--- src/rtl/axi_burst_master_pkg.sv ---
// Shared constants for the single-burst AXI3 master.
// State codes, response codes, burst type and response ranking.
package axi_burst_pkg;

    typedef logic [2:0] state_t;

    localparam state_t ST_IDLE    = 3'd0;
    localparam state_t ST_RD_ADDR = 3'd1;
    localparam state_t ST_RD_DATA = 3'd2;
    localparam state_t ST_WR_ADDR = 3'd3;
    localparam state_t ST_WR_DATA = 3'd4;
    localparam state_t ST_WR_RESP = 3'd5;
    localparam state_t ST_DONE    = 3'd6;

    localparam logic [1:0] RESP_OKAY   = 2'b00;
    localparam logic [1:0] RESP_EXOKAY = 2'b01;
    localparam logic [1:0] RESP_SLVERR = 2'b10;
    localparam logic [1:0] RESP_DECERR = 2'b11;

    localparam logic [1:0] BURST_INCR = 2'b01;

    // Higher code is treated as the worse outcome.
    function automatic logic [1:0] worst_resp(
        input logic [1:0] a,
        input logic [1:0] b
    );
        return (a > b) ? a : b;
    endfunction

endpackage

--- src/rtl/axi_burst_master_if.sv ---
// AXI3-style bus bundle between the burst master and a slave.
// master drives address/write channels, slave drives responses.
interface axi_burst_master_if #(
    parameter int ADDR_W = 32,
    parameter int DATA_W = 128,
    parameter int ID_W   = 4
) ();

    logic              awvalid;
    logic              awready;
    logic [ID_W-1:0]   awid;
    logic [ADDR_W-1:0] awaddr;
    logic [3:0]        awlen;
    logic [2:0]        awsize;
    logic [1:0]        awburst;
    logic [1:0]        awlock;
    logic [3:0]        awcache;
    logic [2:0]        awprot;

    logic              arvalid;
    logic              arready;
    logic [ID_W-1:0]   arid;
    logic [ADDR_W-1:0] araddr;
    logic [3:0]        arlen;
    logic [2:0]        arsize;
    logic [1:0]        arburst;
    logic [1:0]        arlock;
    logic [3:0]        arcache;
    logic [2:0]        arprot;

    logic              wvalid;
    logic              wready;
    logic              wlast;
    logic [DATA_W-1:0] wdata;
    logic [DATA_W/8-1:0] wstrb;
    logic [ID_W-1:0]   wid;

    logic              bvalid;
    logic              bready;
    logic [1:0]        bresp;
    logic [ID_W-1:0]   bid;

    logic              rvalid;
    logic              rready;
    logic              rlast;
    logic [DATA_W-1:0] rdata;
    logic [1:0]        rresp;
    logic [ID_W-1:0]   rid;

    modport master (
        output awvalid, awid, awaddr, awlen, awsize,
               awburst, awlock, awcache, awprot,
        input  awready,
        output arvalid, arid, araddr, arlen, arsize,
               arburst, arlock, arcache, arprot,
        input  arready,
        output wvalid, wlast, wdata, wstrb, wid,
        input  wready,
        input  bvalid, bresp, bid,
        output bready,
        input  rvalid, rlast, rdata, rresp, rid,
        output rready
    );

    modport slave (
        input  awvalid, awid, awaddr, awlen, awsize,
               awburst, awlock, awcache, awprot,
        output awready,
        input  arvalid, arid, araddr, arlen, arsize,
               arburst, arlock, arcache, arprot,
        output arready,
        input  wvalid, wlast, wdata, wstrb, wid,
        output wready,
        output bvalid, bresp, bid,
        input  bready,
        output rvalid, rlast, rdata, rresp, rid,
        input  rready
    );

endinterface

--- src/rtl/axi_burst_master.sv ---
// Issues one AXI INCR burst per accepted command and reports completion.
// Data channels are pass-through; only state, counter and command fields are registered.
module axi_burst_master
    import axi_burst_pkg::*;
#(
    parameter int ADDR_W = 32,
    parameter int DATA_W = 128,
    parameter int ID_W   = 4
) (
    input  logic                clk,
    input  logic                rst,

    input  logic                cmd_valid,
    output logic                cmd_ready,
    input  logic                cmd_write,
    input  logic [ADDR_W-1:0]   cmd_addr,
    input  logic [3:0]          cmd_len,
    input  logic [ID_W-1:0]     cmd_id,

    input  logic                wd_valid,
    output logic                wd_ready,
    input  logic [DATA_W-1:0]   wd_data,
    input  logic [DATA_W/8-1:0] wd_strb,

    output logic                rd_valid,
    input  logic                rd_ready,
    output logic [DATA_W-1:0]   rd_data,
    output logic                rd_last,

    output logic                done,
    output logic [1:0]          done_resp,
    output logic                done_err,

    axi_burst_master_if.master  axi
);

    localparam logic [2:0] AXSIZE = 3'($clog2(DATA_W / 8));

    state_t            state_q, state_d;
    logic [ADDR_W-1:0] addr_q, addr_d;
    logic [3:0]        len_q, len_d;
    logic [ID_W-1:0]   id_q, id_d;
    logic [3:0]        cnt_q, cnt_d;
    logic [1:0]        resp_q, resp_d;
    logic              err_q, err_d;

    logic in_wd, in_rd, last_cnt;

    assign in_wd    = (state_q == ST_WR_DATA);
    assign in_rd    = (state_q == ST_RD_DATA);
    assign last_cnt = (cnt_q == len_q);

    // Gate with rst so the handshake drops before the flops are even clocked.
    assign cmd_ready = (state_q == ST_IDLE) && !rst;

    assign axi.awvalid = (state_q == ST_WR_ADDR);
    assign axi.awid    = id_q;
    assign axi.awaddr  = addr_q;
    assign axi.awlen   = len_q;
    assign axi.awsize  = AXSIZE;
    assign axi.awburst = BURST_INCR;
    assign axi.awlock  = 2'b00;
    assign axi.awcache = 4'b0000;
    assign axi.awprot  = 3'b000;

    assign axi.arvalid = (state_q == ST_RD_ADDR);
    assign axi.arid    = id_q;
    assign axi.araddr  = addr_q;
    assign axi.arlen   = len_q;
    assign axi.arsize  = AXSIZE;
    assign axi.arburst = BURST_INCR;
    assign axi.arlock  = 2'b00;
    assign axi.arcache = 4'b0000;
    assign axi.arprot  = 3'b000;

    assign axi.wvalid = in_wd && wd_valid;
    assign wd_ready   = in_wd && axi.wready;
    assign axi.wdata  = wd_data;
    assign axi.wstrb  = wd_strb;
    assign axi.wid    = id_q;
    assign axi.wlast  = in_wd && last_cnt;

    assign axi.bready = (state_q == ST_WR_RESP);

    assign axi.rready = in_rd && rd_ready;
    assign rd_valid   = in_rd && axi.rvalid;
    assign rd_data    = axi.rdata;
    assign rd_last    = in_rd && (last_cnt || axi.rlast);

    assign done      = (state_q == ST_DONE);
    assign done_resp = resp_q;
    assign done_err  = err_q;

    always_comb begin
        state_d = state_q;
        addr_d  = addr_q;
        len_d   = len_q;
        id_d    = id_q;
        cnt_d   = cnt_q;
        resp_d  = resp_q;
        err_d   = err_q;
        unique case (state_q)
            ST_IDLE: begin
                if (cmd_valid) begin
                    addr_d  = cmd_addr;
                    len_d   = cmd_len;
                    id_d    = cmd_id;
                    cnt_d   = 4'd0;
                    resp_d  = RESP_OKAY;
                    err_d   = 1'b0;
                    state_d = cmd_write ? ST_WR_ADDR : ST_RD_ADDR;
                end
            end
            ST_RD_ADDR: begin
                if (axi.arready) state_d = ST_RD_DATA;
            end
            ST_RD_DATA: begin
                if (axi.rvalid && rd_ready) begin
                    resp_d = worst_resp(resp_q, axi.rresp);
                    if ((axi.rlast != last_cnt) || (axi.rid != id_q))
                        err_d = 1'b1;
                    // Either our count or the slave's rlast closes the burst.
                    if (last_cnt || axi.rlast) begin
                        cnt_d   = 4'd0;
                        state_d = ST_DONE;
                    end else begin
                        cnt_d = cnt_q + 4'd1;
                    end
                end
            end
            ST_WR_ADDR: begin
                if (axi.awready) state_d = ST_WR_DATA;
            end
            ST_WR_DATA: begin
                if (wd_valid && axi.wready) begin
                    if (last_cnt) begin
                        cnt_d   = 4'd0;
                        state_d = ST_WR_RESP;
                    end else begin
                        cnt_d = cnt_q + 4'd1;
                    end
                end
            end
            ST_WR_RESP: begin
                if (axi.bvalid) begin
                    resp_d  = axi.bresp;
                    err_d   = (axi.bid != id_q);
                    state_d = ST_DONE;
                end
            end
            ST_DONE: begin
                state_d = ST_IDLE;
            end
            default: begin
                state_d = ST_IDLE;
            end
        endcase
    end

    always_ff @(posedge clk or posedge rst) begin
        if (rst) begin
            state_q <= ST_IDLE;
            addr_q  <= '0;
            len_q   <= '0;
            id_q    <= '0;
            cnt_q   <= '0;
            resp_q  <= RESP_OKAY;
            err_q   <= 1'b0;
        end else begin
            state_q <= state_d;
            addr_q  <= addr_d;
            len_q   <= len_d;
            id_q    <= id_d;
            cnt_q   <= cnt_d;
            resp_q  <= resp_d;
            err_q   <= err_d;
        end
    end

endmodule

--- src/flat_wrapper.sv ---
// flat-port wrapper written by rule: the top's interface ports become plain ports
module axi_burst_master_flat import axi_burst_pkg::*;
#(
    parameter int ADDR_W = 32,
    parameter int DATA_W = 128,
    parameter int ID_W   = 4
)
  (clk, rst, cmd_valid, cmd_ready, cmd_write, cmd_addr, cmd_len, cmd_id, wd_valid, wd_ready, wd_data, wd_strb, rd_valid, rd_ready, rd_data, rd_last, done, done_resp, done_err, axi_awvalid, axi_awid, axi_awaddr, axi_awlen, axi_awsize, axi_awburst, axi_awlock, axi_awcache, axi_awprot, axi_awready, axi_arvalid, axi_arid, axi_araddr, axi_arlen, axi_arsize, axi_arburst, axi_arlock, axi_arcache, axi_arprot, axi_arready, axi_wvalid, axi_wlast, axi_wdata, axi_wstrb, axi_wid, axi_wready, axi_bvalid, axi_bresp, axi_bid, axi_bready, axi_rvalid, axi_rlast, axi_rdata, axi_rresp, axi_rid, axi_rready);
  axi_burst_master_if #(.ADDR_W(ADDR_W), .DATA_W(DATA_W), .ID_W(ID_W)) axi_i ();
  input  logic clk;
  input  logic rst;
  input  logic cmd_valid;
  output logic cmd_ready;
  input  logic cmd_write;
  input  logic [ADDR_W-1:0] cmd_addr;
  input  logic [3:0] cmd_len;
  input  logic [ID_W-1:0] cmd_id;
  input  logic wd_valid;
  output logic wd_ready;
  input  logic [DATA_W-1:0] wd_data;
  input  logic [DATA_W/8-1:0] wd_strb;
  output logic rd_valid;
  input  logic rd_ready;
  output logic [DATA_W-1:0] rd_data;
  output logic rd_last;
  output logic done;
  output logic [1:0] done_resp;
  output logic done_err;
  output wire logic [$bits(axi_i.awvalid)-1:0] axi_awvalid;
  output wire logic [$bits(axi_i.awid)-1:0] axi_awid;
  output wire logic [$bits(axi_i.awaddr)-1:0] axi_awaddr;
  output wire logic [$bits(axi_i.awlen)-1:0] axi_awlen;
  output wire logic [$bits(axi_i.awsize)-1:0] axi_awsize;
  output wire logic [$bits(axi_i.awburst)-1:0] axi_awburst;
  output wire logic [$bits(axi_i.awlock)-1:0] axi_awlock;
  output wire logic [$bits(axi_i.awcache)-1:0] axi_awcache;
  output wire logic [$bits(axi_i.awprot)-1:0] axi_awprot;
  input wire logic [$bits(axi_i.awready)-1:0] axi_awready;
  output wire logic [$bits(axi_i.arvalid)-1:0] axi_arvalid;
  output wire logic [$bits(axi_i.arid)-1:0] axi_arid;
  output wire logic [$bits(axi_i.araddr)-1:0] axi_araddr;
  output wire logic [$bits(axi_i.arlen)-1:0] axi_arlen;
  output wire logic [$bits(axi_i.arsize)-1:0] axi_arsize;
  output wire logic [$bits(axi_i.arburst)-1:0] axi_arburst;
  output wire logic [$bits(axi_i.arlock)-1:0] axi_arlock;
  output wire logic [$bits(axi_i.arcache)-1:0] axi_arcache;
  output wire logic [$bits(axi_i.arprot)-1:0] axi_arprot;
  input wire logic [$bits(axi_i.arready)-1:0] axi_arready;
  output wire logic [$bits(axi_i.wvalid)-1:0] axi_wvalid;
  output wire logic [$bits(axi_i.wlast)-1:0] axi_wlast;
  output wire logic [$bits(axi_i.wdata)-1:0] axi_wdata;
  output wire logic [$bits(axi_i.wstrb)-1:0] axi_wstrb;
  output wire logic [$bits(axi_i.wid)-1:0] axi_wid;
  input wire logic [$bits(axi_i.wready)-1:0] axi_wready;
  input wire logic [$bits(axi_i.bvalid)-1:0] axi_bvalid;
  input wire logic [$bits(axi_i.bresp)-1:0] axi_bresp;
  input wire logic [$bits(axi_i.bid)-1:0] axi_bid;
  output wire logic [$bits(axi_i.bready)-1:0] axi_bready;
  input wire logic [$bits(axi_i.rvalid)-1:0] axi_rvalid;
  input wire logic [$bits(axi_i.rlast)-1:0] axi_rlast;
  input wire logic [$bits(axi_i.rdata)-1:0] axi_rdata;
  input wire logic [$bits(axi_i.rresp)-1:0] axi_rresp;
  input wire logic [$bits(axi_i.rid)-1:0] axi_rid;
  output wire logic [$bits(axi_i.rready)-1:0] axi_rready;
  assign axi_awvalid = axi_i.awvalid;
  assign axi_awid = axi_i.awid;
  assign axi_awaddr = axi_i.awaddr;
  assign axi_awlen = axi_i.awlen;
  assign axi_awsize = axi_i.awsize;
  assign axi_awburst = axi_i.awburst;
  assign axi_awlock = axi_i.awlock;
  assign axi_awcache = axi_i.awcache;
  assign axi_awprot = axi_i.awprot;
  assign axi_i.awready = axi_awready;
  assign axi_arvalid = axi_i.arvalid;
  assign axi_arid = axi_i.arid;
  assign axi_araddr = axi_i.araddr;
  assign axi_arlen = axi_i.arlen;
  assign axi_arsize = axi_i.arsize;
  assign axi_arburst = axi_i.arburst;
  assign axi_arlock = axi_i.arlock;
  assign axi_arcache = axi_i.arcache;
  assign axi_arprot = axi_i.arprot;
  assign axi_i.arready = axi_arready;
  assign axi_wvalid = axi_i.wvalid;
  assign axi_wlast = axi_i.wlast;
  assign axi_wdata = axi_i.wdata;
  assign axi_wstrb = axi_i.wstrb;
  assign axi_wid = axi_i.wid;
  assign axi_i.wready = axi_wready;
  assign axi_i.bvalid = axi_bvalid;
  assign axi_i.bresp = axi_bresp;
  assign axi_i.bid = axi_bid;
  assign axi_bready = axi_i.bready;
  assign axi_i.rvalid = axi_rvalid;
  assign axi_i.rlast = axi_rlast;
  assign axi_i.rdata = axi_rdata;
  assign axi_i.rresp = axi_rresp;
  assign axi_i.rid = axi_rid;
  assign axi_rready = axi_i.rready;
  axi_burst_master #(.ADDR_W(ADDR_W), .DATA_W(DATA_W), .ID_W(ID_W)) u_core (.clk(clk), .rst(rst), .cmd_valid(cmd_valid), .cmd_ready(cmd_ready), .cmd_write(cmd_write), .cmd_addr(cmd_addr), .cmd_len(cmd_len), .cmd_id(cmd_id), .wd_valid(wd_valid), .wd_ready(wd_ready), .wd_data(wd_data), .wd_strb(wd_strb), .rd_valid(rd_valid), .rd_ready(rd_ready), .rd_data(rd_data), .rd_last(rd_last), .done(done), .done_resp(done_resp), .done_err(done_err), .axi(axi_i));
endmodule
--- config.mk ---
export PLATFORM = ihp-sg13g2
export DESIGN_NAME = axi_burst_master_flat
export DESIGN_NICKNAME = d
export VERILOG_FILES = /design/src/rtl/axi_burst_master_pkg.sv /design/src/rtl/axi_burst_master_if.sv /design/src/rtl/axi_burst_master.sv /design/src/flat_wrapper.sv
export SDC_FILE = /design/constraint.sdc
export NUM_CORES = 1
export LEC_CHECK = 0
export BUFFER_PORTS_ARGS = -buffer_cell sg13g2_buf_2
export CAP_MARGIN = 10
export CORE_AREA = 20 20 234 237
export CTS_CLUSTER_SIZE = 6
export DETAILED_ROUTE_END_ITERATION = 10
export DIE_AREA = 0 0 254 257
export MAX_ROUTING_LAYER = Metal4
export PLACE_DENSITY = 0.49
export SLEW_MARGIN = 5
export SYNTH_ARGS = -nofsm -noshare
export SYNTH_HDL_FRONTEND = slang
export SYNTH_SLANG_ARGS = --single-unit
--- constraint.sdc ---
create_clock -name clk -period 2.1 [get_ports clk]
set_input_delay 0.105 -clock clk [delete_from_list [all_inputs] [get_ports clk]]
set_output_delay 0.105 -clock clk [all_outputs]
set_load 0.01 [all_outputs]
# After elaboration in Yosys (flattened, before gate mapping)
# Cells that the tools add are included.
[totals] reg_bits=50 in_bits=336 output_inout_bits=398 wordCells=75
[op_classes] n_addsub=1 n_lt_le_gt_ge=1 eq_ne=20 mux=26 n_reduce_logical=20
[op_table] cell="2-to-1 mux 3 bit" n=8
[op_table] cell="2-to-1 mux 4 bit" n=5
[op_table] cell="case mux 3 bit (6 select lines)" n=1
[op_table] cell="!= test 2 bit, second input constant" n=8
[op_table] cell="case mux 4 bit (3 select lines)" n=1
[op_table] cell="2-to-1 mux 2 bit" n=5
[op_table] cell="AND reduction 5 bit" n=2
[op_table] cell="== test 3 bit, second input constant" n=3
[op_table] cell="logical AND 1 bit" n=9
[op_table] cell="!= test 4 bit" n=2
[op_table] cell="AND reduction 8 bit" n=1
[op_table] cell="== test 3 x 2 -> 1 bit, second input constant" n=2
[op_table] cell="case mux 2 bit (3 select lines)" n=1
[op_table] cell="nonzero test 3 bit" n=2
[op_table] cell="adder 4 x 1 -> 4 bit, second input constant" n=1
[op_table] cell="== test 4 bit" n=1
[op_table] cell="2-to-1 mux 1 bit" n=4
[op_table] cell="!= test 2 x 1 -> 1 bit, second input constant" n=2
[op_table] cell="AND reduction 4 bit" n=1
[op_table] cell="== test 3 x 1 -> 1 bit, second input constant" n=1
[op_table] cell="logical NOT 3 bit" n=1
[op_table] cell="case mux 1 bit (3 select lines)" n=1
[op_table] cell="greater-than comparator 2 bit" n=1
[op_table] cell="logical OR 1 bit" n=2
[op_table] cell="other kinds (3)" n=3

# Logic depth before layout (Yosys ltp)
# Gate-level depths: netlist (run 1).
[logic_depth] depth_word=6 ltp_mapped=6 depth_no_buf=5

# Worst setup path before layout (run 1)
# No wires, ideal clock.
[synth_timing] path_kind="input-to-output" startpoint="input port rst" endpoint="output port cmd_ready" arrival_ns=1.086 required_ns=1.995 setup_slack_ns=0.909 cell_stages=2 path_buffers=0 path_cell_list="inv_1 -> and2_1"
[synth_between] elab_chain_cells=2
[synth_lines] item="from (decl)" line="flat_wrapper.sv:11" rtl="input logic rst;"
[synth_lines] item="logical NOT 1 bit" line="axi_burst_master.sv:54" rtl="assign cmd_ready = (state_q == ST_IDLE) && !rst;"
[synth_lines] item="logical AND 1 bit" line="axi_burst_master.sv:54"
[synth_lines] item="to (decl)" line="flat_wrapper.sv:13" rtl="output logic cmd_ready;"
# No other way between the ends.

# Worst setup path after layout (run 1)
[layout_timing] startpoint="register u_core.state_q[1]" endpoint="register u_core.state_q[1]"
[layout_between] elab_chain_cells=3 word_cells_on_any_way=16 classes_between="13 x eq/ne; 1 x mux; 2 x reduce/logical"
[layout_lines] item="from (decl)" line="axi_burst_master.sv:39" rtl="state_t state_q, state_d;"
[layout_lines] item="from (signal assigned)" line="axi_burst_master.sv:170" rtl="state_q <= state_d;"
[layout_lines] item="== test 3 bit (tied with other cells)" line="axi_burst_master.sv:102" rtl="unique case (state_q)"
[layout_lines] item="!= test 2 bit (no source line) / != test 2 x 1 -> 1 bit (equally long branches)"
[layout_lines] item="AND reduction 8 bit (no source line)"
# Several ways; a longest one is shown, not always the timed one.
# A chain may end at the register's enable or synchronous reset.

==> qor.csv, run 1 <==
stage,metric,value,unit
die,IO Count,734,
finish,Final nets,752,
detailed_routing,Via density,6.03,
global_routing,initial antenna violation count,0,
clock_network,H-tree depth,3,
hold_path,hold_sp,cmd_addr[7],
worst_setup_path,Reg2Reg Capture Point,u_core.state_q[1],
sta,skew final,4.17,ps
sta,Final Hold Vio Count,0,
die,Tapcell Cnt,0,
die,Die Wd,254,um
worst_setup_path,Worst Path Required,2160,ps
logic_synthesis,synthesized flop and latch total,50,
finish,share of cells above drive strength 1,0.426,
worst_setup_path,Setup crit end kind,flip-flop,
clock_network,post-CTS repair timing setup buffer count,0,
logic_synthesis,"Seq/Total Area, Yosys",0.354,
finish,Layout Cells excl Fill,420,
worst_setup_path,CP max FO,8,
power_and_ir_drop,maximum VDD drop,5350,uV
power_and_ir_drop,Leak,2.45,uW
global_routing,GRT Resource Usage Total,0.0530,
detailed_routing,wire length after detailed routing,19.6,mm
placement,Placed Instances,405,
clock_network,cts repair resizes,0,
die,Core ar.,45200,um2
finish,area occupied by multi-input gates,1750,um2
placement,gpl congestion,0.659,
sta,setup violators final,0,
sta,Slew @ Worst Pin,320,ps
run,maxcap violations,0,
worst_setup_path,Bufs and invs on worst path,2,
clock_network,clk sinks,50,
die,std cell rows,56,
sta,Fmax,699,MHz
clock_network,root buffer cell,buf_8,
worst_setup_path,most frequent CP cell,buf_1,
detailed_routing,post-DR wirelength/cell,46.8,um
logic_synthesis,Syn Area/Cell,12.5,um2
worst_setup_path,Worst Path Arrival,1490,ps
hold_path,hold depth,2,
sta,Setup TNS,0,ps
power_and_ir_drop,PD cells,723,nW/um2
logic_synthesis,synth unique cells,30,
worst_setup_path,"Slowest-stage cell, CP",nand4_1,
global_routing,vias in the first global route,2822,
placement,IO Port Bufs,161,
worst_setup_path,worst path cell trace,"buf_1, buf_1, nor2_1, a22oi_1, nand4_1, mux2_1, nor3_2",
global_routing,first-pass GRT wire length,26.1,mm
sta,Tcrit/Tclk final,0.682,
die,Initial Util,0.153,
clock_network,clk slew on worst S/H paths,40,ps
clock_network,number of buffers created by CTS,9,
detailed_routing,initial drt markers,55,
finish,FILL cells,3373,
global_routing,pin count of the biggest net entering global routing,9,
die,die area,65300,um2
global_routing,GRT overflow,0,
clock_network,worst skew pair latency,180,ps
finish,flip-flop and latch area,2450,um2
worst_setup_path,Top delay family on crit path,simple AND/OR/NAND/NOR gates,
hold_path,hold path endpoint,u_core.axi.araddr[7],
detailed_routing,drt drc,0,
sta,pins over their slew limit,0,
sta,pins over their fanout limit,0,
clock_network,Clock Path Buffers,2,
worst_setup_path,reg2reg path depth,7,
finish,Inserted Diodes,0,
worst_setup_path,r2r setup slk,670,ps
sta,Tmin final,1430,ps
logic_synthesis,synthesized area,6930,um2
hold_path,worst hold path type,in2reg,
worst_setup_path,RR Startpoint,u_core.state_q[1],
clock_network,CTS tree,done,
detailed_routing,drt pass-1 iters,4,
placement,post-DP HPWL,16.2,mm
worst_setup_path,CP Class,reg2reg,
worst_setup_path,Setup crit start kind,flip-flop,
outcome,status,completed,
logic_synthesis,Post-Synthesis Cells,552,
finish,area added between synthesis and finish,-8.80,%
die,Die H,257,um
worst_setup_path,CP peak stage delay,250,ps
sta,relative slew slack,0.872,
detailed_routing,routed vias,2531,
logic_synthesis,Synth Warn #,1,
clock_network,hold bufs inserted after CTS,0,
detailed_routing,Post-DRT Antenna Nets,0,
sta,RSZ-0062 raised after global routing,no,
## registers in the layout, summed over array words and instances (netlist names)
signal,cells
u_core.state_q,3
u_core.done_resp,2
u_core.axi.araddr,32
u_core.cnt_q,4
u_core.done_err,1
u_core.axi.arid,4
u_core.axi.arlen,4
## where the power goes
group	switching, uW	internal, uW	total, uW
clock network	283	325	611
logic	823	948	1770
registers	275	1910	2190
total	1380	3190	4570
## placed cells by master, fill, tap and decap left out
master,instances
a21oi_1,4
tiehi,4
inv_1,16
o21ai_1,7
nor2_1,7
mux2_1,43
nor4_1,4
nand2b_1,7
nor3_1,3
nor2b_1,6
or2_1,2
buf_8,9
nor3_2,2
tielo,24
nand4_1,2
and2_1,12
nand3b_1,1
xor2_1,8
xnor2_1,5
nand3_1,8
a221oi_1,1
dfrbpq_1,50
buf_1,13
buf_4,2
nand2_1,6
buf_2,165
a22oi_1,6
a21o_1,2
nor4_2,1
## layer usage
layer / GRT usage / vias to the layer above / wire length [um]
Metal1: - / 1149 / -
Metal2: 0.0745 / 1266 / 9070
Metal3: 0.0702 / 116 / 9650
Metal4: 0.00914 / 0 / 921
Metal5: - / - / 0
## cell type report
class,instances,share of cell area
flip-flops and latches,50,0.388
clock buffers,9,0.0336
multi-input cells,137,0.276
clock inverters,6,0.00517
tie cells,28,0.0322
inverters,10,0.00862
repair buffers,180,0.256
## how the worst max path moves through the flow
stage                            from                    to  slack (ps)  depth (start not counted)
finish              u_core.state_q[1]     u_core.state_q[1]         670                          7
global route        u_core.state_q[1]       u_core.cnt_q[0]         510                          7
CTS                 u_core.state_q[1]       u_core.cnt_q[3]         660                          7
detailed placement  u_core.state_q[1]     u_core.state_q[0]         680                          7
global placement    u_core.state_q[1]     u_core.state_q[0]         700                          7
floorplan                         rst  u_core.axi.araddr[0]         900                          1
## cell usage after synthesis
master | instances | area [um2]
and2_1 | 12 | 109
buf_4 | 1 | 14.5
nor2_1 | 7 | 50.8
tiehi | 1 | 7.26
buf_8 | 3 | 70.8
a21o_1 | 2 | 25.4
buf_2 | 4 | 36.3
xor2_1 | 8 | 116
inv_1 | 10 | 54.4
nor4_1 | 4 | 43.5
nand4_1 | 2 | 21.8
or2_1 | 2 | 18.1
tielo | 1 | 7.26
nor4_2 | 1 | 21.8
nor3_2 | 2 | 32.7
o21ai_1 | 7 | 63.5
a22oi_1 | 6 | 65.1
buf_1 | 344 | 2500
nand3b_1 | 1 | 12.7
xnor2_1 | 5 | 72.6
mux2_1 | 43 | 780
a21oi_1 | 4 | 36.3
a221oi_1 | 1 | 14.5
nand3_1 | 8 | 72.6
nand2b_1 | 7 | 63.5
nor2b_1 | 6 | 54.4
buf_16 | 1 | 45.4
nand2_1 | 6 | 43.5
nor3_1 | 3 | 27.2
dfrbpq_1 | 50 | 2450
## cells by family after synthesis
logic type / Yosys count / synth area share
buf+inv: 363 / 0.392
simple gates: 61 / 0.0825
flops: 50 / 0.354
mux: 43 / 0.113
compound gates: 20 / 0.0296
xor+xnor: 13 / 0.0272
other cells: 2 / 0.00210
## worst reg2reg max path, stage by stage, from the launching register on
cell and delay (ps):
dfrbpq_1 230, buf_1 170, buf_1 170, nor2_1 70, a22oi_1 130, nand4_1 250
mux2_1 200, nor3_2 90
## through the flow
step | total power (uW) | hold WS, ps | area [um2] | setup slack (ps) | util
6_report | 4570 | 107 | 6320 | 669 | 0.140
5_1_grt | 4920 | 70.8 | 6320 | 510 | 0.140
4_1_cts | 4690 | 79.5 | 6320 | 663 | 0.140
3_5_place_dp | 4050 | 210 | 6070 | 675 | 0.134
3_3_place_gp | 4040 | 210 | 6070 | 705 | 0.134
2_1_floorplan | 3480 | 236 | 7120 | 904 | -
(Power assumes the default switching activity.)
==> run 2: changes to the inputs <==
CORE_AREA = 20 20 233 236   (was 20 20 234 237)
DIE_AREA = 0 0 253 256   (was 0 0 254 257)
PLACE_DENSITY = 0.51   (was 0.49)
clock period = 1.3 ns   (was 2.1 ns; I/O delays follow)
==> run 2 against run 1 <==
Critical path depth fell by 1. Design area rose by 1.9%. Clock power rose by 58%. Register-to-register slack got worse by 540 ps. Core utilization rose by 0.33 points. Sequential share of layout area fell by 0.73 points. Largest cell class unchanged. Routed wire length rose by 4.4%.
==> qor.csv, run 2 (synthesized netlist as in run 1, its figures left out) <==
stage,metric,value,unit,change
power_and_ir_drop,Sw Share,0.304,,+0.00179
finish,area occupied by multi-input gates,1750,um2,+0.52%
die,std cell rows,56,,unchanged
detailed_routing,initial drt markers,79,,+44%
die,Tapcell Cnt,0,,unchanged
detailed_routing,post-route Metal2 wirelength,9.80,mm,+8.1%
sta,skew final,5.30,ps,+1.13 ps
power_and_ir_drop,part of the power in registers,0.474,,-0.005
global_routing,GRT overflow,0,,unchanged
global_routing,vias in the first global route,2977,,+5.5%
clock_network,number of buffers created by CTS,9,,unchanged
power_and_ir_drop,Tot Pwr,7510,uW,+64%
placement,gpl congestion,0.691,,+4.8%
clock_network,clk sinks,50,,unchanged
finish,"commonest cells after routing, fill and taps aside","166 x buf_2, 50 x dfrbpq_1, 43 x mux2_1, 24 x tielo, 20 x buf_1",,
sta,relative slew slack,0.908,,+0.0360
sta,Fmax,852,MHz,+22%
worst_setup_path,CP max FO,8,,unchanged
die,Initial Util,0.154,,+0.000692
sta,Tmin final,1170,ps,-257 ps
clock_network,worst skew pair latency,180,ps,about the same
global_routing,pin count of the biggest net entering global routing,9,,unchanged
worst_setup_path,CP Class,reg2reg,,
power_and_ir_drop,Leak,2.43,uW,-0.84%
detailed_routing,post-DR wirelength/cell,47.6,um,+1.7%
sta,setup violators final,0,,unchanged
finish,area added between synthesis and finish,-7.05,%,
detailed_routing,wire length after detailed routing,20.5,mm,+4.4%
sta,Final Hold Vio Count,0,,unchanged
global_routing,initial antenna violation count,0,,unchanged
die,Core ar.,45000,um2,-0.45%
die,IO Count,734,,unchanged
detailed_routing,drt drc,0,,unchanged
worst_setup_path,Setup crit end kind,flip-flop,,
sta,fin worst setup slack,126,ps,-543 ps
finish,max FFs per register,32,,unchanged
detailed_routing,Post-DRT Antenna Nets,0,,unchanged
sta,Tcrit/Tclk final,0.903,,+0.222
detailed_routing,drt pass-1 iters,4,,unchanged
clock_network,clk slew on worst S/H paths,40,ps,about the same
die,Die Wd,253,um,-0.39%
detailed_routing,routed vias,2583,,+2.1%
worst_setup_path,Worst Path Required,1350,ps,-810 ps
die,die area,64800,um2,-0.78%
power_and_ir_drop,PD cells,1170,nW/um2,+61%
outcome,status,completed,,
power_and_ir_drop,NetSw,2280,uW,+65%
placement,IO Port Bufs,161,,unchanged
clock_network,hold bufs inserted after CTS,0,,unchanged
clock_network,H-tree depth,3,,unchanged
global_routing,GRT Resource Usage Total,0.0564,,+0.00344
placement,dpl ws,62.0,ps,-613 ps
power_and_ir_drop,total internal power,5220,uW,+64%
sta,Slew @ Worst Pin,230,ps,-90.3 ps
sta,pins over their slew limit,0,,unchanged
finish,Inserted Diodes,0,,unchanged
detailed_routing,Top Metal Used,Metal4,,
detailed_routing,WL Metal4,622,um,-32%
finish,fin area,6440,um2,+1.9%
finish,"leading cell type in the layout, fill and taps excluded",buf_2,,
placement,post-DP HPWL,17.6,mm,+8.5%
finish,flip-flop and latch area,2450,um2,unchanged
power_and_ir_drop,power share of the clock group,0.129,,-0.005
hold_path,worst hold path type,in2reg,,
finish,share of cells above drive strength 1,0.429,,+0.00304
clock_network,Clock Path Buffers,2,,unchanged
worst_setup_path,Worst Path Arrival,1220,ps,-270 ps
run,maxcap violations,0,,unchanged
sta,worst hold slack,69.2,ps,-37.7 ps
worst_setup_path,Setup crit start kind,flip-flop,,
finish,FILL cells,3354,,-0.56%
placement,DP Area,6160,um2,+1.5%
finish,Final nets,763,,+1.5%
detailed_routing,Via density,5.99,,-0.55%
detailed_routing,Metal3 wire length,10.1,mm,+4.5%
power_and_ir_drop,Gate power share,0.397,,+0.010
global_routing,first-pass GRT wire length,27.1,mm,+4.0%
die,Die H,256,um,-0.39%
power_and_ir_drop,maximum VDD drop,7420,uV,+39%
sta,pins over their fanout limit,0,,unchanged
clock_network,CTS tree,done,,
clock_network,root buffer cell,buf_8,,
## run 2: changes by cell type in the layout (fill, tap and decap cells not counted), sizes merged
cell and delta:
buf +11
## run 2: final timing paths
kind                                 start  slack [ps]  cells after the start                    end
min reg2reg                u_core.done_err         320                      2        u_core.done_err
max reg2reg                u_core.cnt_q[0]         130                      6        u_core.cnt_q[3]
min in group asynchronous              rst         270                      3      u_core.state_q[2]
max                        u_core.cnt_q[0]         130                      6        u_core.cnt_q[3]
min                           cmd_addr[11]          70                      2  u_core.axi.araddr[11]
max in group asynchronous              rst         750                      4   u_core.axi.araddr[8]
## run 2: worst max-delay path, cell delays in order, from the launching register on
cell      delay [ps]
dfrbpq_1         260
xor2_1           180
nor4_2            70
buf_8             90
nor3_2           200
nand2b_2         130
o21ai_1          120
## run 2: cell type report
cell class                 instances  share of cell area
clock buffer                       9              0.0330
sequential                        50               0.380
multi-input combinational        137               0.272
clock inverter                     6             0.00507
tie                               28              0.0316
inverter                          10             0.00845
timing repair buffer             191               0.269
## run 2: what timing repair did
item / in CTS / in global routing
gates resized for setup: 0 / 2
setup buffers: 0 / 1
endpoints found under the setup margin: 0 / 10
## run 2: layer usage
layer,track usage,vias up
Metal2,0.0836,1296
Metal5,-,-
Metal1,-,1177
Metal3,0.0742,110
Metal4,0.00610,0
## run 2: per-stage QoR
stage / setup TNS, ps / cells / util
after floorplan: 0 / 578 / -
after global placement: 0 / 415 / 0.137
after detailed placement: 0 / 415 / 0.137
after CTS: 0 / 430 / 0.142
after global routing: -5.07 / 431 / 0.143
final: 0 / 431 / 0.143
## run 2: power by group through the flow
stage	Sequential [uW]	Clock, uW	Combinational [uW]
floorplan	3540	0	2070
global placement	3620	0	3030
detailed placement	3620	0	3020
CTS	3600	1030	3030
global route	3680	1100	3280
finish	3560	966	2980
